===== src/rtl/serial_link_ctrl.sv =====
// ---------------------------------------------------------------------------
// serial_link_ctrl
//
// Two-requester serial frame transmitter. A round-robin arbiter grants one
// requester, latches its 32-bit payload and shifts it out on a single wire
// as a frame:
//   "11" sync header, 32 data bits MSB first, [optional even-parity bit],
//   then GAP_CYCLES idle-low bit times.
// One bit per clk cycle. sdo idles low.
//
// Configuration macro:
//   SERIAL_PARITY_EN  when defined, one parity bit (XOR of the 32 payload
//                     bits) is sent between the last data bit and the gap.
//                     The port list is the same in both builds.
//
// Parameters:
//   GAP_CYCLES  idle-low bit times after every frame (legal 2..15)
//
// Ports:
//   clk         single clock, one bit time per cycle
//   rst         asynchronous, active-high reset
//   req[1:0]    per-requester transmit request, held until ack
//   data0       payload of requester 0 (stable while req[0] high)
//   data1       payload of requester 1 (stable while req[1] high)
//   ack[1:0]    one-cycle one-hot acknowledge, in the cycle after the grant
//   busy        high whenever the FSM is not IDLE
//   sdo         registered serial output
//   frame_done  one-cycle pulse in the last gap cycle of each frame
// ---------------------------------------------------------------------------
module serial_link_ctrl #(
    parameter int GAP_CYCLES = 2
) (
    input  logic        clk,
    input  logic        rst,
    input  logic [1:0]  req,
    input  logic [31:0] data0,
    input  logic [31:0] data1,
    output logic [1:0]  ack,
    output logic        busy,
    output logic        sdo,
    output logic        frame_done
);

    localparam int DATA_W = 32;

    // Gap counter values for the last gap cycle and the one before it.
    localparam logic [3:0] GAP_LAST = 4'(GAP_CYCLES - 1);
    localparam logic [3:0] GAP_PEN  = 4'(GAP_CYCLES - 2);

    typedef enum logic [2:0] {
        IDLE = 3'd0,
        HDR  = 3'd1,
        DATA = 3'd2,
        PAR  = 3'd3,
        GAP  = 3'd4
    } state_t;

    state_t              state;
    logic [4:0]          bit_cnt;
    logic [3:0]          gap_cnt;
    logic [DATA_W-1:0]   shreg;
    logic                last_grant;

`ifdef SERIAL_PARITY_EN
    logic                par_bit;

    function automatic logic even_parity(input logic [DATA_W-1:0] w);
        return ^w;
    endfunction
`endif

    logic                grant_sel;
    logic                start;
    logic [DATA_W-1:0]   grant_word;

    // Round-robin pick: when both request, the one not granted last wins.
    always_comb begin
        grant_sel = 1'b0;
        case (req)
            2'b10:   grant_sel = 1'b1;
            2'b11:   grant_sel = ~last_grant;
            default: grant_sel = 1'b0;
        endcase
    end

    assign grant_word = grant_sel ? data1 : data0;

    // A request is accepted in IDLE, and also on the edge that ends the last
    // gap cycle, which is the edge on which the FSM returns to IDLE. That
    // keeps back-to-back frames at the minimum spacing of one frame + gap.
    assign start = (req != 2'b00) &&
                   ((state == IDLE) || ((state == GAP) && (gap_cnt == GAP_LAST)));

    assign busy = (state != IDLE);

    always_ff @(posedge clk or posedge rst) begin
        if (rst) begin
            state      <= IDLE;
            sdo        <= 1'b0;
            ack        <= 2'b00;
            frame_done <= 1'b0;
            bit_cnt    <= 5'd0;
            gap_cnt    <= 4'd0;
            shreg      <= '0;
            last_grant <= 1'b1;
`ifdef SERIAL_PARITY_EN
            par_bit    <= 1'b0;
`endif
        end else begin
            ack        <= 2'b00;
            frame_done <= 1'b0;

            if (start) begin
                // Grant edge: first header bit goes out in the very next cycle.
                state      <= HDR;
                sdo        <= 1'b1;
                bit_cnt    <= 5'd0;
                gap_cnt    <= 4'd0;
                shreg      <= grant_word;
                last_grant <= grant_sel;
                ack        <= grant_sel ? 2'b10 : 2'b01;
`ifdef SERIAL_PARITY_EN
                par_bit    <= even_parity(grant_word);
`endif
            end else begin
                case (state)
                    IDLE: begin
                        sdo <= 1'b0;
                    end

                    HDR: begin
                        if (bit_cnt == 5'd0) begin
                            sdo     <= 1'b1;
                            bit_cnt <= 5'd1;
                        end else begin
                            // Second header cycle ends: present bit 31.
                            sdo     <= shreg[DATA_W-1];
                            shreg   <= {shreg[DATA_W-2:0], 1'b0};
                            bit_cnt <= 5'd0;
                            state   <= DATA;
                        end
                    end

                    DATA: begin
                        if (bit_cnt == 5'd31) begin
                            bit_cnt <= 5'd0;
`ifdef SERIAL_PARITY_EN
                            sdo     <= par_bit;
                            state   <= PAR;
`else
                            sdo     <= 1'b0;
                            gap_cnt <= 4'd0;
                            state   <= GAP;
`endif
                        end else begin
                            sdo     <= shreg[DATA_W-1];
                            shreg   <= {shreg[DATA_W-2:0], 1'b0};
                            bit_cnt <= bit_cnt + 5'd1;
                        end
                    end

                    PAR: begin
                        sdo     <= 1'b0;
                        gap_cnt <= 4'd0;
                        state   <= GAP;
                    end

                    GAP: begin
                        sdo <= 1'b0;
                        if (gap_cnt == GAP_LAST) begin
                            gap_cnt <= 4'd0;
                            state   <= IDLE;
                        end else begin
                            gap_cnt    <= gap_cnt + 4'd1;
                            frame_done <= (gap_cnt == GAP_PEN);
                        end
                    end

                    default: begin
                        sdo   <= 1'b0;
                        state <= IDLE;
                    end
                endcase
            end
        end
    end

endmodule


===== config.mk =====
export PLATFORM = asap7
export DESIGN_NAME = serial_link_ctrl
export DESIGN_NICKNAME = d
export VERILOG_FILES = /design/src/rtl/serial_link_ctrl.sv
export SDC_FILE = /design/constraint.sdc
export NUM_CORES = 1
export LEC_CHECK = 0
export BUFFER_PORTS_ARGS = -buffer_cell BUFx4_ASAP7_75t_R
export CAP_MARGIN = 20
export CELL_PAD_IN_SITES_DETAIL_PLACEMENT = 0
export CELL_PAD_IN_SITES_GLOBAL_PLACEMENT = 2
export CORE_ASPECT_RATIO = 0.9
export CORE_MARGIN = 1
export CORE_UTILIZATION = 36
export CORNER = TC
export DETAILED_ROUTE_END_ITERATION = 6
export GPL_ROUTABILITY_DRIVEN = 1
export HOLD_SLACK_MARGIN = 12.0
export PLACE_DENSITY_LB_ADDON = 0.08
export SLEW_MARGIN = 0
export SYNTH_ARGS = -nofsm -noshare
export SYNTH_HDL_FRONTEND = slang
export SYNTH_SLANG_ARGS = --single-unit

===== constraint.sdc =====
# times in ps, capacitances in fF
create_clock -name clk -period 380 [get_ports clk]
set_clock_uncertainty 15 [all_clocks]
set_input_delay 76 -clock clk [delete_from_list [all_inputs] [get_ports clk]]
set_output_delay 76 -clock clk [all_outputs]
set_load 5 [all_outputs]

==> metrics.md, run 1 <==
| Metric | Value |
|---|---|
| Status | completed |
| Synth area leaders | DFFASRHQNx1 46%, AO221x1 11%, OA21x2 8.5% |
| Worst-margin pin slew | 145.8 ps |
| Share of layout cells above drive strength 1 | about a third |
| Arr. time, crit path | between 300 and 400 ps |
| H-tree depth | 2 |
| Cell Count, Final, Fillers Out | ~470 |
| Total core area | between 100 and 150 um^2 |
| Worst-path clk slew | around 26 ps |
| # Post-CTS Setup Buffers | 0 |
| Die Y | roughly 12 um |
| Worst EP required | 406 ps |
| FILL cells | 626 |
| Final Hold Viols | 0 |
| Register bit total from synthesis | a little under 50 |
| Setup crit start kind | flop |
| Crit Path Class | reg2reg |
| CTS tree | done |
| Later-pin clock latency in the skew report | 57 ps |
| Placer Congestion | approximately 0.52 |
| Pwr dens | 17420 nW/um^2 |
| First-pass GRT wire length | around 1400 um |
| Area leader, netlist | DFFASRHQNx1 |
| # IOs | 73 |
| Synth Cell Area | 40.71 um^2 |
| Syn Inst Count | 277 |
| CTS Buf Count | 5 |
| Hold slack | between 30 and 40 ps |
| FP Rows | 37 |
| Fin Setup TNS | 0 ps |
| Ys Warns | 1 |
| Max-cap viol count | 0 |
| Die width | 13.21 um |
| Worst-path fanout max | 63 |
| First drt pass iteration count | 4 |
| Clock sink count | 49 |
| Slew Viols, Final | 0 |
| Wire per inst | about 1.8 um |
| Register area share after synthesis | approximately 46% |
| Crit. End Element | flop |
| Diodes inserted | 0 |
| Multi-input logic area | around 19 um^2 |
| Area Growth Syn to Fin | 28.37% |
| Lkg Pwr | 35.90 nW |
| Reg area | 18.57 um^2 |
| Post-route DRC | 0 |
| GRT Total Usage | under 10% |
| DR vias/cell | roughly 6.6 |
| Root buffer cell | BUFx4 |
| Yosys top cell area share | between 40% and 50% |
| Placed insts | 461 |
| Fmax achieved | approximately 2.9 GHz |
| # setup viols final | 0 |
| Vias in the first global route | approximately 3.1k |
| RSZ-0062 raised after global routing | false |
| Vias | between 3k and 4k |
| Post-synthesis cell type count | 28 |
| Worst vdd ir | 6.474 mV |
| Crit share post-route | between 90% and 100% |
| DIE AREA | about 160 um^2 |
| Detailed placer's ending HPWL | ~620 um |
| Initial core utilization | 36.45% |
| Post-Syn Area per Cell | roughly 0.15 um^2 |
| Maximum number of pins on one net before global-route repair | 64 |
| Nets | ~460 |
| Antenna Violating Nets Remaining | 0 |
| Hold Buf Count CTS | 0 |
| IO Port Bufs | 72 |
| Final worst path period need | approximately 350 ps |
| Gr ovfl total | 0 |
| Final wirelength | 867 um |
| Detailed Route Iter0 Violations | 124 |
| Worst slew margin | a little over half |
| Post-CTS sizing | 0 |
| Min-delay worst type | in2async |
| Max clock buf depth | 2 |
| Final core occ | about 47% |
## layout make-up
type	instances	area share [%]
Timing Repair Buffer	79	15.57
Tap cell	74	4.129
Multi-Input combinational cell	187	37.30
Tie cell	49	4.102
Sequential cell	49	35.55
Clock buffer	8	1.395
Inverter	23	1.953
## layout by cell type (no fill, tap or decap)
| cell type | instances |
|---|---|
| AO32x1 | 5 |
| OAI21x1 | 2 |
| XNOR2x2 | 1 |
| OA211x2 | 3 |
| AND3x1 | 10 |
| BUFx2 | 3 |
| AOI211x1 | 1 |
| BUFx4 | 77 |
| DFFASRHQNx1 | 49 |
| OA21x2 | 34 |
| TIEHIx1 | 49 |
| BUFx3 | 4 |
| OA22x2 | 1 |
| OR3x1 | 2 |
| INVx1 | 22 |
| AO221x1 | 31 |
| AO21x1 | 14 |
| AND5x1 | 1 |
| XOR2x2 | 1 |
| NOR2x1 | 30 |
| AND2x4 | 1 |
| OR4x1 | 1 |
| BUFx6f | 3 |
| INVx2 | 1 |
| NAND2x1 | 37 |
| AND2x2 | 7 |
| OR2x2 | 2 |
| OAI22x1 | 1 |
| AOI22x1 | 1 |
| AOI21x1 | 1 |
## sequential cells by signal (all words and copies together) (netlist names)
| signal | cells |
|---|---|
| frame_done | 1 |
| last_grant | 1 |
| bit_cnt | 5 |
| state | 3 |
| sdo | 1 |
| gap_cnt | 4 |
| shreg | 32 |
| ack | 2 |
## path summary, 6_finish.rpt
kind	slack [ps]	cells after the start	endpoint	startpoint
max in group asynchronous	226	3	shreg[17]	rst
min	37	2	sdo	rst
max	34	7	shreg[26]	state[1]
min in group clk	49	1	bit_cnt[3]	bit_cnt[3]
max reg2reg	34	7	shreg[26]	state[1]
min reg2reg	49	1	bit_cnt[3]	bit_cnt[3]
## cells by family (layout without fill, tap and decap cells)
kind of cell	after synthesis	after routing	share of synthesized area, %
xor gates and xnor gates	2	2	0.7880
AOI/OAI and AO/OA	94	94	27.29
and+or+nand+nor	91	91	19.81
other	1	49	0.1074
DFF	49	49	45.63
buffers and inverters	40	110	6.375
## routing by layer
layer	global-route usage (%)	vias to the layer above	wire length [um]
M1	-	1164	-
M2	16.62	1699	375
M3	12.62	168	390
M4	1.996	50	63
M5	2.087	0	38
M6	0	0	0
M7	0	-	0
## critical path, stage by stage (launching register included)
cell         delay, ps
DFFASRHQNx1         74
INVx1               22
AND3x1              47
AO221x1             48
OAI21x1             14
BUFx6f              43
NAND2x1             26
OA21x2              25
## through the flow
step	worst slack (ps)	cell area [um^2]	power (mW)
floorplan	59.25	42.81	0.7862
global placement	43.94	51.53	0.8368
detailed placement	40.73	51.53	0.8381
CTS	36.65	52.25	0.9156
global route	18.76	52.25	0.9512
finish	33.97	52.25	0.9102
## synthesized netlist by cell type
library cell / instances
DFFASRHQNx1: 49
NAND2x1: 37
OA21x2: 34
AO221x1: 31
NOR2x1: 30
INVx1: 23
AO21x1: 14
AND3x1: 10
BUFx3: 9
AND2x2: 7
AO32x1: 5
BUFx2: 5
BUFx6f: 3
OA211x2: 3
OAI21x1: 2
OR2x2: 2
OR3x1: 2
AND2x4: 1
AND5x1: 1
AOI211x1: 1
AOI21x1: 1
AOI22x1: 1
OA22x2: 1
OAI22x1: 1
OR4x1: 1
TIEHIx1: 1
XNOR2x2: 1
XOR2x2: 1
## where the power goes
| group | leakage [nW] | total (mW) | switching (mW) | internal [mW] |
|---|---|---|---|---|
| registers | 8.48 | 0.309 | 0.0576 | 0.252 |
| logic | 26.6 | 0.523 | 0.246 | 0.277 |
| clock network | 0.801 | 0.0780 | 0.0462 | 0.0317 |
| total | 35.9 | 0.910 | 0.350 | 0.560 |
No activity file was read; power rests on OpenSTA's default activity.
==> run 2: changes to the inputs <==
--- a/config.mk
+++ b/config.mk
@@ -16,7 +16,7 @@
 export DETAILED_ROUTE_END_ITERATION = 6
 export GPL_ROUTABILITY_DRIVEN = 1
 export HOLD_SLACK_MARGIN = 12.0
-export PLACE_DENSITY_LB_ADDON = 0.08
+export PLACE_DENSITY_LB_ADDON = 0.1
 export SLEW_MARGIN = 0
 export SYNTH_ARGS = -nofsm -noshare
 export SYNTH_HDL_FRONTEND = slang
==> run 2 against run 1 <==
Wire length is 0.69% higher; critical path depth stayed put; global-route usage is 0.093 points higher; combinational power hardly changed; non-clock buffer count is 1 higher; final cell count is 0.21% higher; worst hold slack worse by 3.4 ps; sequential cell count stayed put; sequential power hardly changed; highest routed layer unchanged.
==> metrics.md, run 2 (synthesis gave the netlist of run 1 again) <==
| Metric | Value |
|---|---|
| Worst slew margin | 56.30% (was 54.44%) |
| DR vias/cell | 6.568 (was 6.569) |
| Max clock buf depth | 2 (unchanged) |
| Diodes inserted | 0 (unchanged) |
| Detailed Route Iter0 Violations | 94 (was 124) |
| Top layer in use | M5 (unchanged) |
| GRT Total Usage | 6.853% (was 6.760%) |
| # setup viols final | 0 (unchanged) |
| Area Growth Syn to Fin | 29.23% (was 28.37%) |
| Cell family with most CP delay | compound AO/OA/AOI/OAI gates (unchanged) |
| Hold Buf Count CTS | 0 (unchanged) |
| CP most frequent cell | INVx1 |
| Total core area | 111.7 um^2 (unchanged) |
| M2 WL | 379 um (was 375 um) |
| CTS Buf Count | 5 (unchanged) |
| Worst r2r src | gap_cnt[0] (was state[1]) |
| Min-delay worst type | in2async (unchanged) |
| WL M3 | 369 um (was 390 um) |
| Placer Congestion | 0.5481 (was 0.5177) |
| Gr ovfl total | 0 (unchanged) |
| Lkg Pwr | 36.52 nW (was 35.90 nW) |
| Power, Total | 0.9314 mW (was 0.9102 mW) |
| # IOs | 73 (unchanged) |
| Top Registers | shreg x32, bit_cnt x5, gap_cnt x4 (unchanged) |
| Die width | 13.21 um (unchanged) |
| Slew Viols, Final | 0 (unchanged) |
| Root buffer cell | BUFx4 (unchanged) |
| Post-CTS sizing | 0 (unchanged) |
| First-pass GRT wire length | 1418 um (was 1414 um) |
| Die Y | 12.09 um (unchanged) |
| Most common cell after layout, fill and taps aside | BUFx4 (unchanged) |
| Worst-path fanout max | 12 (was 63) |
| Vias | 3087 (was 3081) |
| Pwr dens | 17710 nW/um^2 (was 17420 nW/um^2) |
| Reg2reg path depth | 7 (unchanged) |
| R2R Path End | shreg[1] (was shreg[26]) |
| Detailed placer's ending HPWL | 627.4 um (was 622.1 um) |
| Status | completed (unchanged) |
| IO Port Bufs | 72 (unchanged) |
| Crit Path Class | reg2reg (unchanged) |
| Clock sink count | 49 (unchanged) |
| FP Rows | 37 (unchanged) |
| # Post-CTS Setup Buffers | 0 (unchanged) |
| Antenna Violating Nets Remaining | 0 (unchanged) |
| Fin Setup TNS | 0 ps (unchanged) |
| Slowest stage delay, CP | 74 ps (about the same) |
| RSZ-0062 raised after global routing | false (unchanged) |
| CP cell instances | INVx1, AO21x1, OA211x2, BUFx3, INVx1, AO221x1, OA21x2 (was INVx1, AND3x1, AO221x1, OAI21x1, BUFx6f, NAND2x1, OA21x2) |
| Routed wire length on M4 | 75 um (was 63 um) |
| Worst path bufs/invs | 3 (was 2) |
| Final Hold Viols | 0 (unchanged) |
| Worst vdd ir | 6.549 mV (was 6.474 mV) |
| CP max-delay cell | DFFASRHQNx1 (unchanged) |
| Cell area after placement | 51.61 um^2 (was 51.53 um^2) |
| DIE AREA | 159.6 um^2 (unchanged) |
| Post-route DRC | 0 (unchanged) |
| CTS tree | done (unchanged) |
| Hold slack | 33.81 ps (was 37.17 ps) |
| Worst EP required | 408 ps (was 406 ps) |
| Most frequent cells in the layout | 77 x BUFx4, 49 x DFFASRHQNx1, 49 x TIEHIx1 (unchanged) |
| Maximum number of pins on one net before global-route repair | 64 (unchanged) |
| Worst-margin pin slew | 139.8 ps (was 145.8 ps) |
| Max-cap viol count | 0 (unchanged) |
| Initial core utilization | 36.45% (unchanged) |
| Crit share post-route | 91.94% (was 91.06%) |
| Final wirelength | 873 um (was 867 um) |
| Wire per inst | 1.857 um (was 1.849 um) |
| First drt pass iteration count | 4 (unchanged) |
| Worst-path clk slew | 27 ps (was 26 ps) |
| Crit. End Element | flop (unchanged) |
| Vias in the first global route | 3001 (was 3070) |
| Final worst path period need | 349.4 ps (was 346.0 ps) |
| Multi-input logic area | 19.49 um^2 (unchanged) |
| Reg area | 18.57 um^2 (unchanged) |
| R2R Setup Slk | 31 ps (was 34 ps) |
| Setup crit start kind | flop (unchanged) |
| Later-pin clock latency in the skew report | 58 ps (was 57 ps) |
| Fmax achieved | 2.862 GHz (was 2.890 GHz) |
| Largest register FFs | 32 (unchanged) |
| Arr. time, crit path | 377 ps (was 372 ps) |
| Most flops, register | shreg (unchanged) |
| Share of layout cells above drive strength 1 | 35.10% (was 34.94%) |
| H-tree depth | 2 (unchanged) |
| Final Cell Area | 52.60 um^2 (was 52.25 um^2) |
| Nets | 463 (was 462) |
| FILL cells | 607 (was 626) |
run 2: changes by cell type in the layout (fill, tap and decap cells not counted):
cell,previous run,this run
BUFx3,4,6
BUFx6f,3,1
BUFx2,3,1
BUFx10,0,3
run 2: cell type report:
type,count,share of cell area [%]
flip-flops and latches,49,35.31
repair buffers,80,15.63
multi-input cells,187,37.06
inverters,23,1.940
clock buffers,8,1.885
tie cells,49,4.074
well taps,74,4.102
run 2: power by group:
part | internal [mW] | switching [mW]
clock network | 0.0485 | 0.0480
logic | 0.279 | 0.245
registers | 0.252 | 0.0586
total | 0.579 | 0.352
run 2: how the worst max path moves through the flow:
stage	startpoint	end	slack (ps)	cells past startpoint
final	gap_cnt[0]	shreg[1]	31	7
after global routing	gap_cnt[0]	shreg[1]	17	7
after detailed placement	gap_cnt[0]	shreg[1]	34	7
after floorplan	gap_cnt[1]	shreg[13]	59	7
after global placement	gap_cnt[0]	shreg[1]	42	7
after CTS	gap_cnt[0]	shreg[1]	30	7
run 2: metrics by stage:
step | cells | setup slack (ps) | utilization [%]
floorplan | 325 | 59.25 | -
global placement | 462 | 41.99 | 46.22
detailed placement | 462 | 33.65 | 46.22
CTS | 470 | 30.13 | 47.11
global route | 470 | 17.38 | 47.11
finish | 470 | 30.62 | 47.11
run 2: worst register-to-register path, stage by stage, from the launching register on:
cell,delay (ps)
DFFASRHQNx1,74
INVx1,29
AO21x1,33
OA211x2,52
BUFx3,41
INVx1,34
AO221x1,35
OA21x2,21
run 2: metal layers:
layer,global-route usage [%],up-vias
M2,16.73,1706
M3,12.01,167
M6,0,0
M5,2.705,0
M7,0,-
M4,2.611,48
M1,-,1166
==> run 3: changes to the inputs <==
--- a/config.mk
+++ b/config.mk
@@ -17,6 +17,7 @@
 export GPL_ROUTABILITY_DRIVEN = 1
 export HOLD_SLACK_MARGIN = 12.0
 export PLACE_DENSITY_LB_ADDON = 0.1
+export REMOVE_ABC_BUFFERS = 1
 export SLEW_MARGIN = 0
 export SYNTH_ARGS = -nofsm -noshare
 export SYNTH_HDL_FRONTEND = slang
==> run 3 against run 2 <==
Worst setup slack better by 14 ps; register-to-register slack better by 14 ps; combinational power hardly changed; non-clock buffer count unchanged; final area down 0.58%; sequential cell count unchanged.
==> metrics.md, run 3 (synthesis gave the netlist of run 1 again) <==
| Metric | Value |
|---|---|
| Status | completed (unchanged) |
| Maximum number of pins on one net before global-route repair | 41 (was 64) |
| Placed insts | 462 (unchanged) |
| Top Registers | shreg x32, bit_cnt x5, gap_cnt x4 (unchanged) |
| H-tree depth | 2 (unchanged) |
| Largest register FFs | 32 (unchanged) |
| DIE AREA | 159.6 um^2 (unchanged) |
| Slew Viols, Final | 0 (unchanged) |
| Most flops, register | shreg (unchanged) |
| Diodes inserted | 0 (unchanged) |
| Worst-path fanout max | 40 (was 12) |
| Post-route DRC | 0 (unchanged) |
| FILL cells | 605 (was 607) |
| Pre-CTS setup slack | 48.17 ps (was 33.65 ps) |
| Pwr dens | 17440 nW/um^2 (was 17710 nW/um^2) |
| Antenna Violating Nets Remaining | 0 (unchanged) |
| Initial core utilization | 36.45% (unchanged) |
| Final core occ | 46.83% (was 47.11%) |
| Max clock buf depth | 2 (unchanged) |
| Arr. time, crit path | 362 ps (was 377 ps) |
| Total core area | 111.7 um^2 (unchanged) |
| Root buffer cell | BUFx4 (unchanged) |
| Later-pin clock latency in the skew report | 57 ps (was 58 ps) |
| Detailed placer's ending HPWL | 600.4 um (was 627.4 um) |
| Fmax achieved | 2.979 GHz (was 2.862 GHz) |
| Placer Congestion | 0.5124 (was 0.5481) |
| Detailed Route Iter0 Violations | 122 (was 94) |
| Most common cell after layout, fill and taps aside | BUFx4 (unchanged) |
| R2R Setup Slk | 44 ps (was 31 ps) |
| CTS Buf Count | 5 (unchanged) |
| # IOs | 73 (unchanged) |
| GRT Total Usage | 6.620% (was 6.853%) |
| Max-cap viol count | 0 (unchanged) |
| Worst r2r src | gap_cnt[0] (unchanged) |
| Fin Setup TNS | 0 ps (unchanged) |
| Vias in the first global route | 2988 (was 3001) |
| DR vias/cell | 6.698 (was 6.568) |
| Worst-margin pin slew | 113.6 ps (was 139.8 ps) |
| Crit share post-route | 88.34% (was 91.94%) |
| Wire per inst | 1.836 um (was 1.857 um) |
| FP Rows | 37 (unchanged) |
| Area Growth Syn to Fin | 28.48% (was 29.23%) |
| Nets | 463 (unchanged) |
| First-pass GRT wire length | 1385 um (was 1418 um) |
| Worst slew margin | 64.50% (was 56.30%) |
| Gr ovfl total | 0 (unchanged) |
| Setup ws final | 44.32 ps (was 30.62 ps) |
| Die width | 13.21 um (unchanged) |
| Worst EP required | 406 ps (was 408 ps) |
| Final Hold Viols | 0 (unchanged) |
| Most frequent cells in the layout | 77 x BUFx4, 49 x DFFASRHQNx1, 49 x TIEHIx1 (unchanged) |
| Vias | 3148 (was 3087) |
| Crit Path Class | reg2reg (unchanged) |
| Cell Count, Final, Fillers Out | 470 (unchanged) |
| CP startpoint | gap_cnt[0] (unchanged) |
| Share of layout cells above drive strength 1 | 35.10% (unchanged) |
| # Post-CTS Setup Buffers | 0 (unchanged) |
| Hold slack | 25.61 ps (was 33.81 ps) |
| R2R Path End | shreg[28] (was shreg[1]) |
| Post-CTS sizing | 0 (unchanged) |
| Cell area after placement | 51.55 um^2 (was 51.61 um^2) |
| # setup viols final | 0 (unchanged) |
| Reg2reg path depth | 6 (was 7) |
| RSZ-0062 raised after global routing | false (unchanged) |
| CTS tree | done (unchanged) |
| First drt pass iteration count | 4 (unchanged) |
| Final Cell Area | 52.30 um^2 (was 52.60 um^2) |
| Hold Buf Count CTS | 0 (unchanged) |
| Clock sink count | 49 (unchanged) |
| Final wirelength | 863 um (was 873 um) |
| Worst vdd ir | 6.635 mV (was 6.549 mV) |
| IO Port Bufs | 72 (unchanged) |
| Die Y | 12.09 um (unchanged) |
| Power, Total | 0.9121 mW (was 0.9314 mW) |
| Crit. End Element | flop (unchanged) |
| Setup crit start kind | flop (unchanged) |
| Min-delay worst type | in2async (unchanged) |
| Worst-path clk slew | 27 ps (about the same) |
| Final worst path period need | 335.7 ps (was 349.4 ps) |
| Lkg Pwr | 35.90 nW (was 36.52 nW) |
==> run 3: cell count changes in the layout (fill, tap and decap cells not counted) <==
| cell | delta |
|---|---|
| INVx4 | +1 |
| BUFx2 | +1 |
| BUFx6f | +1 |
| BUFx10 | -3 |
==> run 3: layout make-up <==
cell class                 instances  area (um^2)  area share (%)
clock buffer                       7       0.6561           1.255
clock inverter                     1      0.08748          0.1673
inverter                          23        1.021           1.951
multi-input combinational        187        19.49           37.27
sequential                        49        18.57           35.52
tap                               74        2.158           4.126
tie                               49        2.143           4.098
timing repair buffer              80        8.165           15.61
==> run 3: worst max path at each step <==
stage	end	slack, ps	cells after the start
2_1_floorplan	shreg[0]	-186	5
3_3_place_gp	shreg[0]	55	6
3_5_place_dp	shreg[0]	48	6
4_1_cts	shreg[0]	48	6
5_1_grt	shreg[0]	34	6
6_report	shreg[28]	44	6
==> run 3: layer usage <==
| layer | share of wire [%] | global-route usage (%) | wire length, um |
|---|---|---|---|
| M2 | 42 | 16.44 | 360 |
| M3 | 45 | 12.01 | 386 |
| M4 | 9.5 | 2.291 | 82 |
| M5 | 3.9 | 1.984 | 34 |
| M6 | 0 | 0 | 0 |
| M7 | 0 | 0 | 0 |
==> run 3: power by group <==
| part | internal [mW] | leakage (nW) | switching (mW) | total, mW |
|---|---|---|---|---|
| clock network | 0.0304 | 0.836 | 0.0485 | 0.0789 |
| logic | 0.278 | 26.6 | 0.244 | 0.522 |
| registers | 0.252 | 8.48 | 0.0595 | 0.311 |
| total | 0.560 | 35.9 | 0.352 | 0.912 |
==> run 3: worst max-delay path: stages, from the launching register on <==
cell and delay (ps):
DFFASRHQNx1 74, INVx1 28, AO21x1 33, OA211x2 53, OAI21x1 25, BUFx6f 39
OA21x2 37
